[config.mk]
export PLATFORM = asap7
export DESIGN_NAME = pl_bus_tx_sched
export DESIGN_NICKNAME = d
export VERILOG_FILES = /design/src/rtl/pl_bus_tx_sched.sv
export SDC_FILE = /design/constraint.sdc
export NUM_CORES = 1
export LEC_CHECK = 0
export ABC_CLOCK_PERIOD_IN_PS = 448
export BUFFER_PORTS_ARGS = -buffer_cell BUFx2_ASAP7_75t_R
export CORE_MARGIN = 3
export CORE_UTILIZATION = 49
export CORNER = WC
export CTS_CLUSTER_DIAMETER = 30
export DETAILED_ROUTE_END_ITERATION = 7
export PLACE_DENSITY = 0.78
export SKIP_LAST_GASP = 1
export SLEW_MARGIN = 20
export SYNTH_ARGS = -nofsm -noshare
export SYNTH_HDL_FRONTEND = slang
export SYNTH_SLANG_ARGS = --single-unit
[constraint.sdc]
# times in ps, capacitances in fF
create_clock -name clk -period 448 [get_ports clk]
set_input_delay 89.6 -clock clk [delete_from_list [all_inputs] [get_ports clk]]
set_output_delay 89.6 -clock clk [all_outputs]
set_load 0.5 [all_outputs]
[src/rtl/pl_bus_tx_sched.sv]
// pl_bus_tx_sched: round-robin scheduler that shares one PL-bus frame
// transmitter among NREQ requesters. It sequences each frame through
// start, wait-for-done (with timeout abort) and an enforced inter-frame gap.
module pl_bus_tx_sched #(
    parameter int unsigned NREQ    = 2,
    parameter int unsigned LEN_W   = 16,
    parameter int unsigned GAP_CYC = 8,
    parameter int unsigned TO_CYC  = 65535
) (
    input  logic                  clk,
    input  logic                  rst,
    input  logic [NREQ-1:0]       req,
    input  logic [NREQ*LEN_W-1:0] req_len,
    output logic [NREQ-1:0]       gnt,
    output logic [NREQ-1:0]       done,
    output logic [NREQ-1:0]       err,
    output logic                  tx_start,
    output logic [LEN_W-1:0]      tx_len,
    output logic [2:0]            tx_sel,
    output logic                  tx_abort,
    input  logic                  tx_busy,
    input  logic                  tx_done,
    output logic                  tx_ting,
    output logic                  tx_cmpt
);

    localparam int unsigned TO_W  = $clog2(TO_CYC + 1);
    localparam int unsigned GAP_W = $clog2(GAP_CYC + 1);
    localparam logic [TO_W-1:0]  TO_LAST  = TO_W'(TO_CYC - 1);
    localparam logic [GAP_W-1:0] GAP_LAST = GAP_W'(GAP_CYC - 1);

    typedef enum logic [1:0] {
        S_IDLE,
        S_START,
        S_WAIT,
        S_GAP
    } state_t;

    state_t            state, state_n;
    logic [2:0]        ptr, ptr_n;
    logic [TO_W-1:0]   to_cnt, to_cnt_n;
    logic [GAP_W-1:0]  gap_cnt, gap_cnt_n;

    logic [NREQ-1:0]   gnt_n, done_n, err_n;
    logic              tx_start_n, tx_abort_n, tx_ting_n, tx_cmpt_n;
    logic [LEN_W-1:0]  tx_len_n;
    logic [2:0]        tx_sel_n;

    logic              found;
    logic [2:0]        win;
    logic [NREQ-1:0]   win_oh;
    logic [LEN_W-1:0]  win_len;

    // Round-robin pick: first request at or after ptr, else first request from bit 0
    always_comb begin
        found   = 1'b0;
        win     = '0;
        win_oh  = '0;
        win_len = '0;
        for (int unsigned i = 0; i < NREQ; i++) begin
            if (!found && req[i] && (i >= 32'(ptr))) begin
                found     = 1'b1;
                win       = 3'(i);
                win_oh[i] = 1'b1;
                win_len   = req_len[i*LEN_W +: LEN_W];
            end
        end
        for (int unsigned i = 0; i < NREQ; i++) begin
            if (!found && req[i]) begin
                found     = 1'b1;
                win       = 3'(i);
                win_oh[i] = 1'b1;
                win_len   = req_len[i*LEN_W +: LEN_W];
            end
        end
    end

    // Next-state and next-output logic; every output is registered below
    always_comb begin
        state_n    = state;
        ptr_n      = ptr;
        to_cnt_n   = to_cnt;
        gap_cnt_n  = gap_cnt;
        gnt_n      = gnt;
        tx_len_n   = tx_len;
        tx_sel_n   = tx_sel;
        done_n     = '0;
        err_n      = '0;
        tx_start_n = 1'b0;
        tx_abort_n = 1'b0;
        tx_cmpt_n  = 1'b0;

        unique case (state)
            S_IDLE: begin
                if (found) begin
                    state_n  = S_START;
                    gnt_n    = win_oh;
                    tx_sel_n = win;
                    tx_len_n = win_len;
                    ptr_n    = (32'(win) == NREQ - 1) ? 3'd0 : win + 3'd1;
                end
            end
            S_START: begin
                // Zero-length frames complete without touching the transmitter
                // and skip the gap, since nothing went out on the bus.
                if (tx_len == '0) begin
                    done_n    = gnt;
                    tx_cmpt_n = 1'b1;
                    gnt_n     = '0;
                    tx_sel_n  = '0;
                    tx_len_n  = '0;
                    state_n   = S_IDLE;
                end else if (!tx_busy) begin
                    tx_start_n = 1'b1;
                    to_cnt_n   = '0;
                    state_n    = S_WAIT;
                end
            end
            S_WAIT: begin
                // tx_done is tested first so it wins over a simultaneous timeout
                if (tx_done) begin
                    done_n    = gnt;
                    tx_cmpt_n = 1'b1;
                    gnt_n     = '0;
                    tx_sel_n  = '0;
                    tx_len_n  = '0;
                    gap_cnt_n = '0;
                    state_n   = S_GAP;
                end else if (to_cnt == TO_LAST) begin
                    err_n      = gnt;
                    tx_abort_n = 1'b1;
                    tx_cmpt_n  = 1'b1;
                    gnt_n      = '0;
                    tx_sel_n   = '0;
                    tx_len_n   = '0;
                    gap_cnt_n  = '0;
                    state_n    = S_GAP;
                end else begin
                    to_cnt_n = to_cnt + 1'b1;
                end
            end
            S_GAP: begin
                if (gap_cnt == GAP_LAST) begin
                    state_n = S_IDLE;
                end else begin
                    gap_cnt_n = gap_cnt + 1'b1;
                end
            end
            default: state_n = S_IDLE;
        endcase

        tx_ting_n = (state_n != S_IDLE);
    end

    // State, counters and registered outputs; synchronous reset clears everything
    always_ff @(posedge clk) begin
        if (rst) begin
            state    <= S_IDLE;
            ptr      <= '0;
            to_cnt   <= '0;
            gap_cnt  <= '0;
            gnt      <= '0;
            done     <= '0;
            err      <= '0;
            tx_start <= 1'b0;
            tx_len   <= '0;
            tx_sel   <= '0;
            tx_abort <= 1'b0;
            tx_ting  <= 1'b0;
            tx_cmpt  <= 1'b0;
        end else begin
            state    <= state_n;
            ptr      <= ptr_n;
            to_cnt   <= to_cnt_n;
            gap_cnt  <= gap_cnt_n;
            gnt      <= gnt_n;
            done     <= done_n;
            err      <= err_n;
            tx_start <= tx_start_n;
            tx_len   <= tx_len_n;
            tx_sel   <= tx_sel_n;
            tx_abort <= tx_abort_n;
            tx_ting  <= tx_ting_n;
            tx_cmpt  <= tx_cmpt_n;
        end
    end

endmodule
==> results of run 1 <==
-- cells by family (layout without fill, tap and decap cells) --
| kind of cell | after synthesis | count (layout) | synth area share |
|---|---|---|---|
| flip-flops | 49 | 49 | 0.3950 |
| XOR/XNOR | 5 | 5 | 0.02217 |
| other | 1 | 2 | 0.001209 |
| buffers and inverters | 62 | 162 | 0.1048 |
| AND/OR/NAND/NOR | 106 | 106 | 0.2733 |
| AO/OA/AOI/OAI | 62 | 62 | 0.2035 |
-- placed cells by master (no fill, tap or decap), types with 2 or more instances in the layout --
master,count
OA21x2,3
AO21x2,2
BUFx2,111
OR4x1,6
AND3x1,18
XNOR2x2,2
NAND3x1,3
OR2x2,5
DFFHQNx1,49
AND4x1,5
AO21x1,17
BUFx3,5
AO221x1,17
XOR2x2,3
OR3x1,12
AND5x1,2
AOI211x1,2
NOR2x1,11
INVx1,38
OAI21x1,13
TIELOx1,2
NAND2x1,24
AND2x2,8
OA211x2,6
BUFx6f,4
AND3x2,10
-- metal layers --
| layer | share of wire | vias up |
|---|---|---|
| M6 | 0 | 0 |
| M2 | 0.34 | 1450 |
| M3 | 0.44 | 175 |
| M5 | 0.073 | 0 |
| M7 | 0 | - |
| M4 | 0.15 | 44 |
| M1 | - | 1168 |
-- timing repair --
item                       in CTS  in global routing
resized for setup               0                  3
hold endpoints to repair        0                  0
pin swaps                       1                  6
setup buffers                   3                 11
setup endpoints to repair      19                 24
-- layout make-up --
type | count | area share
sequential | 49 | 0.3125
tap | 60 | 0.03827
tie | 2 | 0.001913
multi-input combinational | 173 | 0.3967
timing repair buffer | 116 | 0.1971
clock inverter | 1 | 0.002232
inverter | 38 | 0.03635
clock buffer | 7 | 0.01499
-- metrics by stage --
step           setup slack, ps  hold slack (ps)  area, um^2
6_report                -11.06            29.69       45.72
5_1_grt                 -21.15            25.69       45.72
4_1_cts                 -7.578            29.63       44.64
3_5_place_dp            -3.968            90.01       43.62
3_3_place_gp             5.712            88.49       43.62
2_1_floorplan           -39.65            86.38       36.54
-- path summary, 6_finish.rpt --
path	start	end	slack (ps)	cells past startpoint
setup / recovery	to_cnt[14]	tx_len[1]	-11	7
hold / removal	rst	tx_cmpt	30	2
setup reg to reg	to_cnt[14]	tx_len[1]	-11	7
hold reg to reg	gnt[1]	err[1]	87	1
-- registers in the layout, indices dropped and copies added (netlist names) --
signal    flops
gnt           2
tx_cmpt       1
tx_start      1
tx_len       16
err           2
gap_cnt       4
tx_ting       1
to_cnt       16
state         2
tx_abort      1
ptr           1
done          2
-- where the power goes --
part | internal (W) | switching, W
Combinational | 0.0000408 | 0.0000338
Sequential | 0.000114 | 0.00000541
Clock | 0.0000208 | 0.0000330
Total | 0.000175 | 0.0000722
==> results.tsv, run 1 <==
stage	metric	value	unit
global_route	grt_max_degree	23	
clock_tree	cts.path.max_buffers	2	
floorplan	die_w	14.59	um
routing	drt_wl_total	833	um
power	power	0.0002482	W
worst_setup_path	crit_buf_inv	1	
routing	routed-wl-m3	365	um
routing	drt_pass1_iterations	4	
worst_setup_path	crit_arrival	524	ps
timing	rsz0062_at_grt	yes	
cells_and_area	multiInputGateArea	18.14	um^2
global_route	grt_use_m3	0.08392	
floorplan	die_area	212.9	um^2
power	powerDensity	5428	mW/mm^2
clock_tree	cts-root-buf	BUFx2	
routing	drt_iter0_drc	68	
synthesis	yosys.area.top_type	DFFHQNx1	
power	peakVddDrop	0.002342	V
synthesis	netlist_area	36.17	um^2
clock_tree	clkLatencyLatePin	87	ps
global_route	top_usage_layer	M2	
placed_design	gp_congestion	0.5574	
clock_tree	htree_num_levels	2	
synthesis	yosysMostFrequentCell	DFFHQNx1	
routing	wire_per_inst	1.868	um
global_route	grt_pass1_vias	2640	
timing	setup-tns-final	-117.7	ps
routing	wl_m2	280	um
global_route	grt_usage	0.04626	
floorplan	io_pins	67	
timing	fin_skew	9.677	ps
cells_and_area	fillers	359	
global_route	use_m2	0.08598	
global_route	m4_usage	0.03389	
worst_hold_path	min_path_type	in -> reg	
placed_design	dp_hpwl	668.3	um
synthesis	synth_area_per_cell	0.1269	um^2
synthesis	synth.distinct_cells	28	
placed_design	io_buffers	64	
clock_tree	cts_sinks	49	
timing	setup_ws	-11.06	ps
worst_setup_path	crit_chain	OR3x1 -> OR5x1 -> OA21x2 -> AO21x2 -> BUFx6f -> NAND2x1 -> AND3x2	
flow_run	maxCapViolations	0	
floorplan	die_h	14.59	um
routing	final_antenna_net_count	0	
timing	timing.fmax	2178	MHz
timing	relSlewSlack	0.7183	
synthesis	postSynthCellCount	285	
status	violations	setup timing	
synthesis	synth-seq-area-share	0.3950	
timing	setup-violations-final	25	
clock_tree	cts_buffers	5	
synthesis	ys_seq_elements	49	
cells_and_area	seq_area	14.29	um^2
floorplan	initial_core_util	0.5234	
worst_setup_path	cpPeakStageDelay	96	ps
timing	period_minus_slack	459.1	ps
global_route	grt_pass1_wl	1272	um
worst_setup_path	critPathSlowestCell	DFFHQNx1	
timing	finalHoldViolations	0	
synthesis	yosysTopAreaCellShare	0.3950	
power	leakage	560.3	nW
cells_and_area	area_growth	26.40	%
global_route	overflow	0	
cells_and_area	final_nets	423	
synthesis	ys_warn_count	1	
routing	dr_wl_m4	126	um
floorplan	std_cell_rows	30	
worst_setup_path	cp-start-kind	flip-flop	
synthesis	synthTopCellsByArea	DFFHQNx1 40%, AO221x1 6.9%, NAND2x1 5.8%, AO21x1 4.6%, INVx1 4.6%	
clock_tree	ctsHoldBuffers	0	
worst_setup_path	cp.required	513	ps
routing	via_per_inst	6.361	
clock_tree	cts_tree	done	
cells_and_area	drive_gt1_frac	0.4275	
cells_and_area	stdcell_count	446	
worst_setup_path	crit_path_end_kind	flip-flop	
timing	slew_violations	0	
clock_tree	clk_pin_slew	70	ps
floorplan	core-area	69.11	um^2
synthesis	synth_top_flop_cell	DFFHQNx1	
worst_setup_path	path_max_fanout	13	
status	status	finished, violations left	
synthesis	async_flop_share	0	
routing	routed-via-count	2837	
placed_design	dp_cells	424	
timing	fin_crit_sh	1.025	
routing	drc	0	
timing	worst_slew_pin_slew	90.16	ps
cells_and_area	antennaDiodeCount	0	
worst_setup_path	path_class	reg -> reg	
cells_and_area	fin_util	0.6616	
worst_setup_path	crit_family	simple AND/OR/NAND/NOR gates	
synthesis	ys_top_cells_by_count	49 x DFFHQNx1, 38 x INVx1, 24 x NAND2x1	
(Power assumes the default switching activity.)
==> run 2, diff against run 1 <==
- PLACE_DENSITY: 0.78 -> 0.89
- SLEW_MARGIN: 20 -> not set
==> run 2 against run 1 <==
Count of clock-buffer cells in the layout down 1. Critical path depth unchanged. The flow still finishes with violations (setup timing). Core utilization shrank 1.6 points. Clock power fell by 15%. Sequential cell count unchanged. Largest cell class unchanged. Setup slack got worse by 4.5 ps. Critical path type unchanged. Total power shrank 3.5%. Clock skew fell by 1.1 ps. Sequential share of layout area grew 0.76 points. Final area shrank 2.4%. Critical endpoint unchanged. Sequential power about the same. Via count is 1.9% higher.
==> results.tsv, run 2 (synthesis gave the netlist of run 1 again) <==
stage	metric	value	unit
floorplan	core-area	69.11	um^2
global_route	grt_pass1_wl	1324	um
routing	drt_iter0_drc	86	
floorplan	initial_core_util	0.5234	
floorplan	die_area	212.9	um^2
timing	setup-tns-final	-248.8	ps
clock_tree	cts-root-buf	BUFx2	
routing	routed-via-count	2890	
timing	setup_ws	-15.53	ps
cells_and_area	area_growth	23.42	%
timing	finalHoldViolations	0	
floorplan	io_pins	67	
cells_and_area	antennaDiodeCount	0	
cells_and_area	top_regs	to_cnt x16, tx_len x16, gap_cnt x4	
timing	period_minus_slack	463.5	ps
placed_design	dp_cells	420	
routing	final_antenna_net_count	0	
cells_and_area	drive_gt1_frac	0.4091	
power	leakage	537.4	nW
floorplan	std_cell_rows	30	
global_route	grt_pass1_vias	2737	
floorplan	die_w	14.59	um
power	power	0.0002395	W
routing	drt_pass1_iterations	4	
clock_tree	cts_buffers	5	
timing	relSlewSlack	0.6632	
timing	worst_slew_pin_slew	107.8	ps
timing	rsz0062_at_grt	yes	
global_route	overflow	0	
routing	routed-wl-m3	388	um
timing	setup-violations-final	25	
global_route	grt_max_degree	22	
timing	slew_violations	0	
status	status	finished, violations left	
placed_design	dp_slack	-1.262	ps
cells_and_area	final_nets	413	
clock_tree	cts_sinks	49	
clock_tree	ctsHoldBuffers	0	
power	peakVddDrop	0.001589	V
routing	drt_wl_total	855	um
worst_setup_path	crit_arrival	526	ps
routing	wl_m2	287	um
routing	drc	0	
clock_tree	clk_pin_slew	63	ps
cells_and_area	stdcell_count	434	
worst_setup_path	crit_path_end_kind	flip-flop	
worst_setup_path	cp-start-kind	flip-flop	
timing	fin_skew	8.605	ps
clock_tree	cts.path.max_buffers	2	
flow_run	maxCapViolations	0	
worst_setup_path	r2r_slack	-16	ps
global_route	grt_usage	0.04745	
worst_setup_path	cp.required	510	ps
placed_design	dp_hpwl	682.9	um
cells_and_area	mostFrequentLayoutCells	102 x BUFx2, 49 x DFFHQNx1, 38 x INVx1	
routing	via_per_inst	6.659	
routing	wire_per_inst	1.970	um
placed_design	gp_congestion	0.5333	
status	violations	setup timing	
timing	timing.fmax	2157	MHz
worst_setup_path	path_max_fanout	18	
routing	dr_wl_m4	81	um
clock_tree	clkLatencyLatePin	82	ps
timing	fin_crit_sh	1.035	
clock_tree	htree_num_levels	2	
worst_setup_path	path_class	reg -> reg	
floorplan	die_h	14.59	um
worst_hold_path	min_path_type	in -> reg	
timing	finalHoldWorstSlack	36.67	ps
placed_design	io_buffers	64	
clock_tree	cts_tree	done	
power	powerDensity	5364	mW/mm^2
cells_and_area	final_common_cell	BUFx2	
==> run 2: changes by cell type in the layout (fill, tap and decap cells not counted) <==
cell and delta:
BUFx2 -9, AND2x2 +1, AND2x4 -1, BUFx4f -1, BUFx6f -1, INVx5 -1
==> run 2: timing repair <==
action / 4_1_cts / 5_1_grt
pin swaps: 0 / 3
endpoints found under the setup margin: 17 / 24
setup buffers: 2 / 5
gates resized for setup: 0 / 2
cloned: 0 / 1
==> run 2: path summary, 6_finish.rpt <==
path              startpoint   endpoint  depth (start not counted)
setup reg to reg  to_cnt[12]  tx_len[1]                          7
hold / removal           rst    tx_cmpt                          2
setup / recovery  to_cnt[12]  tx_len[1]                          7
hold reg to reg       gnt[1]     err[1]                          1
==> run 2: area by class of cell <==
type | count | area, um^2
Clock buffer | 6 | 0.5686
Fill cell | 362 | 24.47
Inverter | 38 | 1.662
Multi-Input combinational cell | 173 | 18.08
Sequential cell | 49 | 14.29
Tap cell | 60 | 1.750
Tie cell | 2 | 0.08748
Timing Repair Buffer | 106 | 8.209
==> run 2: critical path, cell delays in order, from the launching register on <==
cell and delay (ps):
DFFHQNx1 95, OR3x1 56, OR5x1 91, OA21x2 47, AO21x2 51, BUFx12f 39, NAND2x1 19, AND3x2 43
==> run 2: power by group <==
group	total (W)	switching, W	internal [W]
registers	0.000120	0.00000596	0.000114
logic	0.0000740	0.0000337	0.0000399
clock network	0.0000457	0.0000293	0.0000164
total	0.000239	0.0000690	0.000170
==> run 2: metrics by stage <==
stage	area, um^2	util
after floorplan	36.54	-
after detailed placement	43.35	0.6272
after global routing	44.64	0.6460
after global placement	43.35	0.6272
final	44.64	0.6460
after CTS	44.08	0.6378
==> run 2: routing by layer <==
layer,track usage,part of all wire,vias up
M1,-,-,1146
M2,0.09006,0.34,1515
M3,0.08997,0.45,173
M4,0.01685,0.095,56
M5,0.03630,0.11,0
M6,0,0,0
M7,0,0,-
